===== src/rtl/hazard_ctrl_if.sv =====
// Decoder <-> hazard controller bundle: decoded-instruction fields in, issue/stall/flush decisions out.
// The stall/flush statistics counters exist only when HAZ_STATS_EN is defined.
interface hazard_ctrl_if #(
  parameter int REGAW = 4
);
  logic                    dec_valid;
  logic [REGAW-1:0]        dec_rn;
  logic [REGAW-1:0]        dec_rm;
  logic [REGAW-1:0]        dec_rd;
  logic                    dec_uses_rn;
  logic                    dec_uses_rm;
  logic                    dec_reg_we;
  logic                    dec_ib;
  logic                    dec_bl;
  logic                    issue_out;
  logic                    stall_out;
  logic                    flush_out;
  logic                    pc_redirect_out;
  logic                    ispb_out;
  logic [(2**REGAW)-1:0]   busy_out;
`ifdef HAZ_STATS_EN
  logic [31:0]             stall_cnt_out;
  logic [31:0]             flush_cnt_out;

  modport master (
    output dec_valid, dec_rn, dec_rm, dec_rd, dec_uses_rn, dec_uses_rm,
    output dec_reg_we, dec_ib, dec_bl,
    input  issue_out, stall_out, flush_out, pc_redirect_out, ispb_out, busy_out,
    input  stall_cnt_out, flush_cnt_out
  );

  modport slave (
    input  dec_valid, dec_rn, dec_rm, dec_rd, dec_uses_rn, dec_uses_rm,
    input  dec_reg_we, dec_ib, dec_bl,
    output issue_out, stall_out, flush_out, pc_redirect_out, ispb_out, busy_out,
    output stall_cnt_out, flush_cnt_out
  );
`else
  modport master (
    output dec_valid, dec_rn, dec_rm, dec_rd, dec_uses_rn, dec_uses_rm,
    output dec_reg_we, dec_ib, dec_bl,
    input  issue_out, stall_out, flush_out, pc_redirect_out, ispb_out, busy_out
  );

  modport slave (
    input  dec_valid, dec_rn, dec_rm, dec_rd, dec_uses_rn, dec_uses_rm,
    input  dec_reg_we, dec_ib, dec_bl,
    output issue_out, stall_out, flush_out, pc_redirect_out, ispb_out, busy_out
  );
`endif
endinterface


===== src/rtl/hazard_ctrl.sv =====
// ID/EX hazard controller: pending-write scoreboard (RAW/WAW), taken-branch flush sequencing, PC redirect.
// Optional HAZ_STATS_EN macro adds saturating stall/flush cycle counters.
module hazard_ctrl #(
  parameter int REGAW    = 4,
  parameter int WB_LAT   = 3,
  parameter int BR_FLUSH = 2,
  parameter int LINK_REG = 14
) (
  input  logic          clk,
  input  logic          reset,
  hazard_ctrl_if.slave  hif
);
  localparam int NREG = 2 ** REGAW;
  localparam int CW   = (WB_LAT < 1) ? 1 : $clog2(WB_LAT + 1);
  localparam int FW   = (BR_FLUSH < 2) ? 1 : $clog2(BR_FLUSH + 1);
  localparam logic [REGAW-1:0] LINK_IDX = REGAW'(LINK_REG);
  localparam logic [CW-1:0]    CNT_LOAD = CW'(WB_LAT);
  localparam logic [FW-1:0]    FL_LOAD  = FW'(BR_FLUSH);
  localparam logic [FW-1:0]    FL_ONE   = FW'(1);

  typedef enum logic [0:0] {RUN = 1'b0, FLUSH = 1'b1} state_t;

  state_t            state_r, state_s;
  logic [FW-1:0]     fcnt_r, fcnt_s;
  logic              ispb_r, ispb_s;
  logic [CW-1:0]     cnt_r [NREG];
  logic [NREG-1:0]   busy_s;
  logic [NREG-1:0]   load_s;
  logic              haz_s, issue_s, stall_s, flush_s, redirect_s;

  // Busy vector and per-register scoreboard load strobes
  always_comb begin
    busy_s = {NREG{1'b0}};
    load_s = {NREG{1'b0}};
    for (int i = 0; i < NREG; i++) begin
      busy_s[i] = (cnt_r[i] != {CW{1'b0}});
      load_s[i] = issue_s &
                  ((hif.dec_reg_we & (hif.dec_rd == REGAW'(i))) |
                   (hif.dec_ib & hif.dec_bl & (LINK_IDX == REGAW'(i))));
    end
  end

  // Hazard detect from the current scoreboard (no forwarding path)
  always_comb begin
    haz_s = (hif.dec_uses_rn & busy_s[hif.dec_rn]) |
            (hif.dec_uses_rm & busy_s[hif.dec_rm]) |
            (hif.dec_reg_we  & busy_s[hif.dec_rd]) |
            (hif.dec_ib & hif.dec_bl & busy_s[LINK_IDX]);
  end

  // Next-state and issue/stall/flush decisions; everything is held low while reset is asserted
  always_comb begin
    state_s    = state_r;
    fcnt_s     = fcnt_r;
    ispb_s     = 1'b0;
    issue_s    = 1'b0;
    stall_s    = 1'b0;
    flush_s    = 1'b0;
    redirect_s = 1'b0;
    if (reset) begin
      state_s = RUN;
      fcnt_s  = {FW{1'b0}};
    end else begin
      case (state_r)
        RUN: begin
          issue_s = hif.dec_valid & ~haz_s;
          stall_s = hif.dec_valid & haz_s;
          if (issue_s & hif.dec_ib) begin
            redirect_s = 1'b1;
            if (BR_FLUSH == 0) begin
              ispb_s = 1'b1;
            end else begin
              state_s = FLUSH;
              fcnt_s  = FL_LOAD;
            end
          end else begin
            state_s = RUN;
          end
        end
        FLUSH: begin
          flush_s = 1'b1;
          if (fcnt_r <= FL_ONE) begin
            state_s = RUN;
            fcnt_s  = {FW{1'b0}};
          end else begin
            fcnt_s = fcnt_r - FL_ONE;
          end
        end
        default: begin
          state_s = RUN;
          fcnt_s  = {FW{1'b0}};
        end
      endcase
    end
  end

  // FSM state, flush countdown and the single-cycle ispb flag for zero-bubble branches
  always_ff @(posedge clk) begin
    if (reset) begin
      state_r <= RUN;
      fcnt_r  <= {FW{1'b0}};
      ispb_r  <= 1'b0;
    end else begin
      state_r <= state_s;
      fcnt_r  <= fcnt_s;
      ispb_r  <= ispb_s;
    end
  end

  // Scoreboard down-counters: a load wins over the decrement
  always_ff @(posedge clk) begin
    for (int i = 0; i < NREG; i++) begin
      if (reset) begin
        cnt_r[i] <= {CW{1'b0}};
      end else if (load_s[i]) begin
        cnt_r[i] <= CNT_LOAD;
      end else if (busy_s[i]) begin
        cnt_r[i] <= cnt_r[i] - {{(CW-1){1'b0}}, 1'b1};
      end else begin
        cnt_r[i] <= cnt_r[i];
      end
    end
  end

  assign hif.issue_out       = issue_s;
  assign hif.stall_out       = stall_s;
  assign hif.flush_out       = flush_s;
  assign hif.pc_redirect_out = redirect_s;
  assign hif.ispb_out        = ~reset & ((state_r == FLUSH) | ispb_r);
  assign hif.busy_out        = busy_s;

`ifdef HAZ_STATS_EN
  logic [31:0] stall_cnt_r, flush_cnt_r;

  // Saturating stall/flush cycle statistics
  always_ff @(posedge clk) begin
    if (reset) begin
      stall_cnt_r <= 32'h0000_0000;
      flush_cnt_r <= 32'h0000_0000;
    end else begin
      if (stall_s && (stall_cnt_r != 32'hFFFF_FFFF)) begin
        stall_cnt_r <= stall_cnt_r + 32'h0000_0001;
      end else begin
        stall_cnt_r <= stall_cnt_r;
      end
      if (flush_s && (flush_cnt_r != 32'hFFFF_FFFF)) begin
        flush_cnt_r <= flush_cnt_r + 32'h0000_0001;
      end else begin
        flush_cnt_r <= flush_cnt_r;
      end
    end
  end

  assign hif.stall_cnt_out = stall_cnt_r;
  assign hif.flush_cnt_out = flush_cnt_r;
`endif
endmodule

===== src/flat_wrapper.sv =====
// flat-port wrapper written by rule: the top's interface ports become plain ports
module hazard_ctrl_flat 
#(
  parameter int REGAW    = 4,
  parameter int WB_LAT   = 3,
  parameter int BR_FLUSH = 2,
  parameter int LINK_REG = 14
)
  (clk, reset, hif_dec_valid, hif_dec_rn, hif_dec_rm, hif_dec_rd, hif_dec_uses_rn, hif_dec_uses_rm, hif_dec_reg_we, hif_dec_ib, hif_dec_bl, hif_issue_out, hif_stall_out, hif_flush_out, hif_pc_redirect_out, hif_ispb_out, hif_busy_out);
  hazard_ctrl_if #(.REGAW(REGAW)) hif_i ();
  input  logic clk;
  input  logic reset;
  input wire logic [$bits(hif_i.dec_valid)-1:0] hif_dec_valid;
  input wire logic [$bits(hif_i.dec_rn)-1:0] hif_dec_rn;
  input wire logic [$bits(hif_i.dec_rm)-1:0] hif_dec_rm;
  input wire logic [$bits(hif_i.dec_rd)-1:0] hif_dec_rd;
  input wire logic [$bits(hif_i.dec_uses_rn)-1:0] hif_dec_uses_rn;
  input wire logic [$bits(hif_i.dec_uses_rm)-1:0] hif_dec_uses_rm;
  input wire logic [$bits(hif_i.dec_reg_we)-1:0] hif_dec_reg_we;
  input wire logic [$bits(hif_i.dec_ib)-1:0] hif_dec_ib;
  input wire logic [$bits(hif_i.dec_bl)-1:0] hif_dec_bl;
  output wire logic [$bits(hif_i.issue_out)-1:0] hif_issue_out;
  output wire logic [$bits(hif_i.stall_out)-1:0] hif_stall_out;
  output wire logic [$bits(hif_i.flush_out)-1:0] hif_flush_out;
  output wire logic [$bits(hif_i.pc_redirect_out)-1:0] hif_pc_redirect_out;
  output wire logic [$bits(hif_i.ispb_out)-1:0] hif_ispb_out;
  output wire logic [$bits(hif_i.busy_out)-1:0] hif_busy_out;
  assign hif_i.dec_valid = hif_dec_valid;
  assign hif_i.dec_rn = hif_dec_rn;
  assign hif_i.dec_rm = hif_dec_rm;
  assign hif_i.dec_rd = hif_dec_rd;
  assign hif_i.dec_uses_rn = hif_dec_uses_rn;
  assign hif_i.dec_uses_rm = hif_dec_uses_rm;
  assign hif_i.dec_reg_we = hif_dec_reg_we;
  assign hif_i.dec_ib = hif_dec_ib;
  assign hif_i.dec_bl = hif_dec_bl;
  assign hif_issue_out = hif_i.issue_out;
  assign hif_stall_out = hif_i.stall_out;
  assign hif_flush_out = hif_i.flush_out;
  assign hif_pc_redirect_out = hif_i.pc_redirect_out;
  assign hif_ispb_out = hif_i.ispb_out;
  assign hif_busy_out = hif_i.busy_out;
  hazard_ctrl #(.REGAW(REGAW), .WB_LAT(WB_LAT), .BR_FLUSH(BR_FLUSH), .LINK_REG(LINK_REG)) u_core (.clk(clk), .reset(reset), .hif(hif_i));
endmodule

===== config.mk =====
export PLATFORM = ihp-sg13g2
export DESIGN_NAME = hazard_ctrl_flat
export DESIGN_NICKNAME = d
export VERILOG_FILES = /design/src/rtl/hazard_ctrl_if.sv /design/src/rtl/hazard_ctrl.sv /design/src/flat_wrapper.sv
export SDC_FILE = /design/constraint.sdc
export NUM_CORES = 1
export LEC_CHECK = 0
export BUFFER_PORTS_ARGS = -buffer_cell sg13g2_buf_2
export CORE_MARGIN = 20
export CORE_UTILIZATION = 52
export DETAILED_ROUTE_END_ITERATION = 8
export PLACE_DENSITY = 0.78
export SYNTH_ARGS = -nofsm -noshare
export SYNTH_HDL_FRONTEND = slang
export SYNTH_SLANG_ARGS = --single-unit

===== constraint.sdc =====
create_clock -name clk -period 1.18 [get_ports clk]
set_input_delay 0.118 -clock clk [delete_from_list [all_inputs] [get_ports clk]]
set_output_delay 0.118 -clock clk [all_outputs]
set_load 0.02 [all_outputs]

==> out/metrics.yaml, run 1 <==
p_clk_share_pct: 23.9
start_kind: "flip-flop"
swShare_pct: 19.2
seqPwrFrac_pct: 62.6
p_switching_mw: 0.498
synth.ff_latch_count: 35
finalSetupViolCount: 38
gp_congestion: 0.485
syn_area_um2: 4160
violations: "negative setup slack"
cts_tree: "done"
fin_crit_sh_pct: 131
track_usage_pct: 8.42
htreeDepth: 3
cp.buffers_inverters: 2
overflow: 0
synth_cell_types: 30
grt_max_degree: 9
postLayoutCoreUtil_pct: 76.4
cp.arrival_ns: 1.43
cp_cell_sequence: "or2_2 -> mux2_1 -> mux4_1 -> nand3b_1 -> nand4_1 -> buf_2 -> nor2_2 -> buf_8"
syn_area_per_cell_um2: 15.2
status: "complete, but fails checks"
syn-instance-count: 273
drv_fanout: 0
drv_slew: 0
nWellTaps: 0
cp_slowest_cell: "mux4_1"
synthMuxAreaShare_pct: 7.15
drtIter0Drc: 147
synth-compound-area-share_pct: 12.7
cp_max_fo: 3
diodes: 0
fin_worst_skew_ns: 0.00884
cp_slowest_stage_delay_ns: 0.19
ant_nets: 0
fmax_ghz: 0.647
die_h_um: 129
setup_slack_ns: -0.366
yosysTopAreaCell: "dfrbpq_1"
setup.worst_path.end_class: "output port"
final_cell_mix: "76 x buf_1, 53 x buf_2, 36 x o21ai_1"
maxCapViolCount: 0
cellPowerDensity_nw_per_um2: 458
via_per_inst: 5.61
layout-drive-gt1-share_pct: 20.8
ios: 41
die_w_um: 129
num_vias: 2514
yosys_warnings: 1
ir_drop_v: 0.00402
drt-wirelength-per-cell_um: 22.2
cts_buffers: 9
worst_pin_slew_ns: 0.237
relSlewSlack_pct: 90.5
final_hold_viol_count: 0
synth_xor_area_share_pct: 0
finalSetupTns_ns: -11.65
crit_family: "simple AND/OR/NAND/NOR gates"
grt_pass1_vias: 2502
totalWireLength_um: 9930
start_util_pct: 56.0
p_int_mw: 2.10
hpwl_um: 7590
port-buffer-count: 40
grt_pass1_wl_um: 15200
path_class: "flip-flop to output port"
rows: 22
coreArea_um2: 7420
clock_path_buffers: 2
synth_comb_area_leader: "simple AND/OR/NAND/NOR gates"
rsz0062_at_grt: "true"
antenna_found_initial: 0
cts-root-buf: "buf_4"
clk_latency_ns: 0.23
clkTransAtPathRegs_ns: 0.05
drc: 0
dr.pass1.iters: 4
cts_sinks: 35
syn2layout_area_growth_pct: 36.3
netlist_top_cells_area: "dfrbpq_1 41%, o21ai_1 7.9%, nand2b_1 4.6%"
hold_path.class: "input port to flip-flop"
required_ns: 1.06
synth_top_area_share_pct: 41.2
power.leakage_nw: 147
yosys.area_share.simple_pct: 31.3
p_comb_share_pct: 13.5
dieArea_um2: 16800
yosysSeqAreaShare_pct: 41.2
final_common_cell: "buf_1"
finalNetCount: 463
finalCriticalPeriod_ns: 1.55
flip-flops by register name, indices dropped and copies added (netlist names):
signal	cells
u_core.cnt_r	32
u_core.fcnt_r	2
u_core.state_r	1
worst register-to-register path, stage by stage, from the launching register on:
cell and delay, ns:
dfrbpq_1 0.18, or2_2 0.16, mux2_1 0.12, mux4_1 0.18, a22oi_1 0.12, buf_8 0.11, buf_2 0.10, buf_8 0.09
buf_8 0.07, nand4_1 0.08, buf_2 0.12, o21ai_1 0.09
routing by layer:
layer / vias to the layer above / part of all wire [%] / wire, um / global-route usage, %
Metal1: 1293 / - / - / -
Metal5: - / 0.19 / 19 / 0
Metal4: 2 / 6.3 / 623 / 0.605
Metal2: 1135 / 51 / 5040 / 20.9
Metal3: 84 / 43 / 4240 / 13.2
worst paths after layout:
check	from	end	slack, ns	cells after the start
setup / recovery	u_core.cnt_r[1][8]	hif_pc_redirect_out	-0.37	8
hold / removal	hif_dec_rd[2]	u_core.cnt_r[1][2]	0.21	4
setup reg to reg	u_core.cnt_r[1][1]	u_core.cnt_r[1][6]	-0.36	11
hold reg to reg	u_core.fcnt_r[0]	u_core.fcnt_r[0]	0.34	2
through the flow:
| step | cells | area [um^2] | hold WS (ns) | total power [mW] | setup slack, ns |
|---|---|---|---|---|---|
| 2_1_floorplan | 307 | 4430 | 0.269 | 1.85 | -0.117 |
| 3_3_place_gp | 419 | 5290 | 0.294 | 1.95 | -0.190 |
| 3_5_place_dp | 419 | 5290 | 0.300 | 1.96 | -0.220 |
| 4_1_cts | 441 | 5590 | 0.201 | 2.58 | -0.385 |
| 5_1_grt | 448 | 5670 | 0.208 | 2.68 | -0.472 |
| 6_report | 448 | 5670 | 0.211 | 2.60 | -0.366 |
power by group through the flow:
stage / clock network [mW] / logic (mW) / registers [mW]
CTS: 0.626 / 0.330 / 1.62
global placement: 0 / 0.308 / 1.64
floorplan: 0 / 0.208 / 1.64
finish: 0.622 / 0.349 / 1.63
global route: 0.678 / 0.375 / 1.62
detailed placement: 0 / 0.312 / 1.64
what timing repair did:
action,in CTS,in global routing
hold buffers,0,0
endpoints found under the setup margin,38,38
resized for setup,15,9
pin swaps,10,12
setup buffers,8,9
cells by family (layout without fill, tap and decap cells):
group / count (synthesis) / after routing
AOI/OAI and AO/OA: 56 / 56
buffers and inverters: 25 / 166
DFF: 35 / 35
muxes: 12 / 12
other: 1 / 35
and+or+nand+nor: 144 / 144
cell usage after synthesis (all sizes together):
library cell / count
nor2b: 20
a21o: 3
a21oi: 13
nor3: 13
o21ai: 36
and2: 4
and4: 2
tiehi: 1
nand2: 22
buf: 14
a22oi: 3
nand2b: 21
dfrbpq: 35
or2: 8
nand3: 8
and3: 2
nor2: 23
nand3b: 5
mux4: 4
mux2: 8
inv: 11
a221oi: 1
nand4: 16
final cells by class:
type	count	area (um^2)
repair buffers	139	1290
flip-flops and latches	35	1720
tie cells	35	254
inverters	11	61.7
clock inverters	5	27.2
clock buffers	11	145
multi-input cells	212	2170
fillers	335	1750
No activity file was read; power rests on OpenSTA's default activity.
==> inputs of run 2 (changes only) <==
- CORE_UTILIZATION: 52 -> 53
- CTS_BUF_LIST: unset -> sg13g2_buf_8
- PLACE_DENSITY: 0.78 -> 0.79
- SKIP_CTS_REPAIR_TIMING: unset -> 1
==> out/metrics.yaml, run 2 (synthesis results as in run 1) <==
track_usage_pct: 8.21  # -0.21 points
hold_slack_ns: 0.259  # +0.0480 ns
relSlewSlack_pct: 92.2  # +1.6 points
drt-wirelength-per-cell_um: 21.9  # -1.1%
hold_path.class: "input port to flip-flop"
grt_max_degree: 9  # unchanged
dr.pass1.iters: 4  # unchanged
nWellTaps: 0  # unchanged
antenna_found_initial: 0  # unchanged
overflow: 0  # unchanged
finalCriticalPeriod_ns: 1.55  # +0.00510 ns
start_kind: "flip-flop"
design_area_um2: 5650  # -0.35%
final_hold_viol_count: 0  # unchanged
maxCapViolCount: 0  # unchanged
diodes: 0  # unchanged
totalWireLength_um: 9840  # -0.92%
cts-root-buf: "buf_8"
die_h_um: 129  # -0.65%
setup.worst_path.end_class: "output port"
metal3_length_um: 4270  # +0.52%
fin_worst_skew_ns: 0.00477  # -0.00408 ns
clk_latency_ns: 0.17  # -0.06 ns
drtIter0Drc: 187  # +27%
clkTransAtPathRegs_ns: 0.03  # -0.02 ns
drc: 0  # unchanged
layout-drive-gt1-share_pct: 18.0  # -2.7 points
htreeDepth: 3  # unchanged
setup_slack_ns: -0.371  # -0.00510 ns
cp.arrival_ns: 1.43  # about the same
coreArea_um2: 7340  # -1.1%
start_util_pct: 56.6  # +0.61 points
port-buffer-count: 40  # unchanged
cellPowerDensity_nw_per_um2: 512  # +12%
violations: "negative setup slack"
status: "complete, but fails checks"
cts_sinks: 35  # unchanged
gp_congestion: 0.483  # -0.41%
rows: 22  # unchanged
num_vias: 2483  # -1.2%
dp.cells: 422  # +0.72%
ios: 41  # unchanged
power.leakage_nw: 140  # -5.2%
worst_pin_slew_ns: 0.196  # -0.0413 ns
cts_buffers: 9  # unchanged
cp_max_fo: 8  # +5
ir_drop_v: 0.00916  # +130%
rsz0062_at_grt: "true"
via_per_inst: 5.53  # -1.5%
place_area_um2: 5260  # -0.58%
dieArea_um2: 16500  # -1.3%
finalSetupTns_ns: -10.88  # +0.775 ns
grt_pass1_vias: 2386  # -4.6%
path_class: "flip-flop to output port"
total_power_mw: 2.89  # +11%
finalNonFillerCells: 449  # +0.22%
regMostFlops: "u_core.cnt_r"
wl_metal4_um: 667  # +7.1%
clock_path_buffers: 2  # unchanged
final_cell_mix: "82 x buf_1, 47 x buf_2, 36 x o21ai_1"
drv_slew: 0  # unchanged
finalNetCount: 464  # +0.22%
postLayoutCoreUtil_pct: 77.0  # +0.56 points
fmax_ghz: 0.645  # -0.33%
fin_crit_sh_pct: 131  # +0.43 points
hpwl_um: 7670  # +1.0%
drv_fanout: 0  # unchanged
top_regs: "u_core.cnt_r x32, u_core.fcnt_r x2, u_core.state_r x1"
top_layer_used: "Metal4"
wl_metal2_um: 4900  # -2.7%
required_ns: 1.06  # about the same
final_common_cell: "buf_1"
syn2layout_area_growth_pct: 35.8
grt_pass1_wl_um: 14600  # -3.9%
cts_tree: "done"
finalSetupViolCount: 38  # unchanged
place_worst_setup_slack_ns: -0.288  # -0.0680 ns
ant_nets: 0  # unchanged
die_w_um: 129  # -0.65%
largest_reg_flops: 32  # unchanged
-- run 2: cell types whose count changed in the layout (fill, tap and decap cells not counted), sizes merged --
cell	change
inv	+2
buf	-1
-- run 2: report_power, final --
group          internal [mW]  switching [mW]
clock                  0.577           0.353
sequential              1.62         0.00534
combinational          0.155           0.176
-- run 2: per-layer routing --
metal / vias up / GRT usage, %
Metal3: 114 / 12.7
Metal5: - / 0
Metal1: 1300 / -
Metal4: 0 / 0.173
Metal2: 1069 / 20.9
-- run 2: final timing paths --
path | startpoint | end | slack (ns) | depth (start not counted)
setup / recovery | u_core.cnt_r[1][1] | hif_pc_redirect_out | -0.37 | 9
hold / removal | hif_dec_rd[2] | u_core.cnt_r[1][3] | 0.26 | 4
setup reg to reg | u_core.cnt_r[1][1] | u_core.cnt_r[1][6] | -0.34 | 9
hold reg to reg | u_core.fcnt_r[1] | u_core.state_r | 0.32 | 2
-- run 2: layout make-up --
type / instances / area (um^2)
multi-input cells: 212 / 2160
tie cells: 35 / 254
inverters: 11 / 61.7
clock inverters: 7 / 38.1
repair buffers: 140 / 1210
flip-flops and latches: 35 / 1720
clock buffers: 9 / 212
fillers: 345 / 1690
-- run 2: worst max-delay path: stages, from the launching register on --
cell and delay, ns:
dfrbpq_1 0.18, or2_2 0.14, buf_2 0.10, mux2_1 0.14, mux4_1 0.19, nand3b_1 0.07, nand4_1 0.15, buf_4 0.14
nor2_2 0.05, buf_2 0.11
==> inputs of run 3 (changes only) <==
==> constraint.sdc (replaced) <==
create_clock -name clk -period 1.18 [get_ports clk]
set_input_delay 0.177 -clock clk [delete_from_list [all_inputs] [get_ports clk]]
set_output_delay 0.177 -clock clk [all_outputs]
set_load 0.02 [all_outputs]
==> out/metrics.yaml, run 3 (synthesis results as in run 1) <==
antenna_found_initial: 0  # unchanged
clkTransAtPathRegs_ns: 0.03  # about the same
hold_path.class: "flip-flop to flip-flop"
worst_pin_slew_ns: 0.213  # +0.0169 ns
cellPowerDensity_nw_per_um2: 503  # -1.7%
start_util_pct: 56.6  # unchanged
grt_pass1_vias: 2369  # -0.71%
drv_slew: 0  # unchanged
top_regs: "u_core.cnt_r x32, u_core.fcnt_r x2, u_core.state_r x1"
fmax_ghz: 0.585  # -9.2%
final_hold_viol_count: 0  # unchanged
dieArea_um2: 16500  # unchanged
grt_max_degree: 9  # unchanged
ios: 41  # unchanged
coreArea_um2: 7340  # unchanged
finalSetupViolCount: 38  # unchanged
clk_latency_ns: 0.17  # about the same
cts_tree: "done"
status: "complete, but fails checks"
maxCapViolCount: 0  # unchanged
p_switching_mw: 0.557  # +4.3%
final_cell_mix: "78 x buf_1, 48 x buf_2, 36 x o21ai_1"
setup.worst_path.end_class: "flip-flop"
rr_endpoint: "u_core.cnt_r[0][10]"
cp.arrival_ns: 1.72  # +0.29 ns
relSlewSlack_pct: 91.5  # -0.67 points
grt_pass1_wl_um: 14300  # -2.5%
gp_congestion: 0.485  # +0.31%
total_power_mw: 2.97  # +2.8%
power.leakage_nw: 138  # -1.3%
clock_path_buffers: 2  # unchanged
dr.pass1.iters: 4  # unchanged
hpwl_um: 7600  # -0.84%
layout-drive-gt1-share_pct: 20.7  # +2.7 points
setup_slack_ns: -0.529  # -0.158 ns
diodes: 0  # unchanged
drt-wirelength-per-cell_um: 25.1  # +15%
rr_startpoint: "u_core.cnt_r[0][0]"
track_usage_pct: 7.89  # -0.32 points
rows: 22  # unchanged
totalWireLength_um: 11400  # +16%
n_fill_cell: 292  # -15%
p_int_mw: 2.41  # +2.5%
die_w_um: 129  # unchanged
htreeDepth: 3  # unchanged
finalSetupTns_ns: -15.13  # -4.25 ns
p_clk_share_pct: 31.2  # -1.0 points
drtIter0Drc: 276  # +48%
cp_max_fo: 8  # unchanged
violations: "negative setup slack"
cts-root-buf: "buf_8"
seqPwrFrac_pct: 54.9  # -1.5 points
fin_crit_sh_pct: 145  # +13 points
rrSetupSlack_ns: -0.53  # -0.19 ns
min_from: "u_core.fcnt_r[1]"
largest_reg_flops: 32  # unchanged
via_per_inst: 5.98  # +8.1%
regMostFlops: "u_core.cnt_r"
start_kind: "flip-flop"
syn2layout_area_growth_pct: 42.1
crit_end: "u_core.cnt_r[0][10]"
final_common_cell: "buf_1"
cts_sinks: 35  # unchanged
ir_drop_v: 0.00690  # -25%
finalNetCount: 469  # +1.1%
drv_fanout: 0  # unchanged
finalCriticalPeriod_ns: 1.71  # +0.158 ns
rsz0062_at_grt: "true"
drc: 0  # unchanged
fin_worst_skew_ns: 0.00519  # +0.000424 ns
port-buffer-count: 40  # unchanged
num_vias: 2715  # +9.3%
rr_worst_depth: 10  # +1
swShare_pct: 18.8  # +0.26 points
startpoint: "u_core.cnt_r[0][0]"
ant_nets: 0  # unchanged
overflow: 0  # unchanged
required_ns: 1.20  # +0.14 ns
nWellTaps: 0  # unchanged
cts_buffers: 9  # unchanged
path_class: "flip-flop to flip-flop"
p_comb_share_pct: 13.9  # +2.4 points
die_h_um: 129  # unchanged
[run 3: critical path, stage by stage (launching register included)]
cell and delay [ns]:
dfrbpq_1 0.21, nor3_1 0.17, a21oi_1 0.09, mux4_1 0.20, a22oi_1 0.18, buf_8 0.13, buf_2 0.08, buf_8 0.07
buf_8 0.07, nand4_1 0.17, o21ai_1 0.18
[run 3: through the flow]
stage               hold WS [ns]  utilization (%)  instance area [um^2]  instances  setup slack (ns)
global route               0.355             80.5                  5910        454            -0.600
finish                     0.319             80.5                  5910        454            -0.529
detailed placement         0.299             73.0                  5360        430            -0.283
floorplan                  0.269                -                  4440        307            -0.176
CTS                        0.306             76.4                  5610        446            -0.473
global placement           0.293             73.0                  5360        430            -0.225
[run 3: per-layer routing]
metal / vias up / wire, um / global-route usage [%]
Metal5: - / 79 / 0
Metal1: 1313 / - / -
Metal3: 155 / 4600 / 13.1
Metal4: 7 / 1090 / 0
Metal2: 1240 / 5620 / 19.1
[run 3: cell type report]
class | count | area [um^2] | area share, %
multi-input cells | 212 | 2170 | 36.7
flip-flops and latches | 35 | 1720 | 29.1
repair buffers | 145 | 1460 | 24.6
tie cells | 35 | 254 | 4.30
clock buffers | 9 | 212 | 3.59
inverters | 11 | 61.7 | 1.04
clock inverters | 7 | 38.1 | 0.644
[run 3: how the worst min path moves through the flow]
stage | to | slack [ns] | depth (start not counted)
2_1_floorplan | u_core.cnt_r[1][9] | 0.27 | 2
3_3_place_gp | u_core.state_r | 0.29 | 2
3_5_place_dp | u_core.state_r | 0.30 | 2
4_1_cts | u_core.state_r | 0.31 | 2
5_1_grt | u_core.state_r | 0.35 | 2
6_report | u_core.state_r | 0.32 | 2
[run 3: power groups by stage]
stage | Sequential, mW | Combinational, mW | Clock, mW
6_report | 1.63 | 0.413 | 0.928
3_5_place_dp | 1.64 | 0.321 | 0
5_1_grt | 1.63 | 0.436 | 1.00
3_3_place_gp | 1.64 | 0.313 | 0
2_1_floorplan | 1.64 | 0.209 | 0
4_1_cts | 1.63 | 0.323 | 0.938
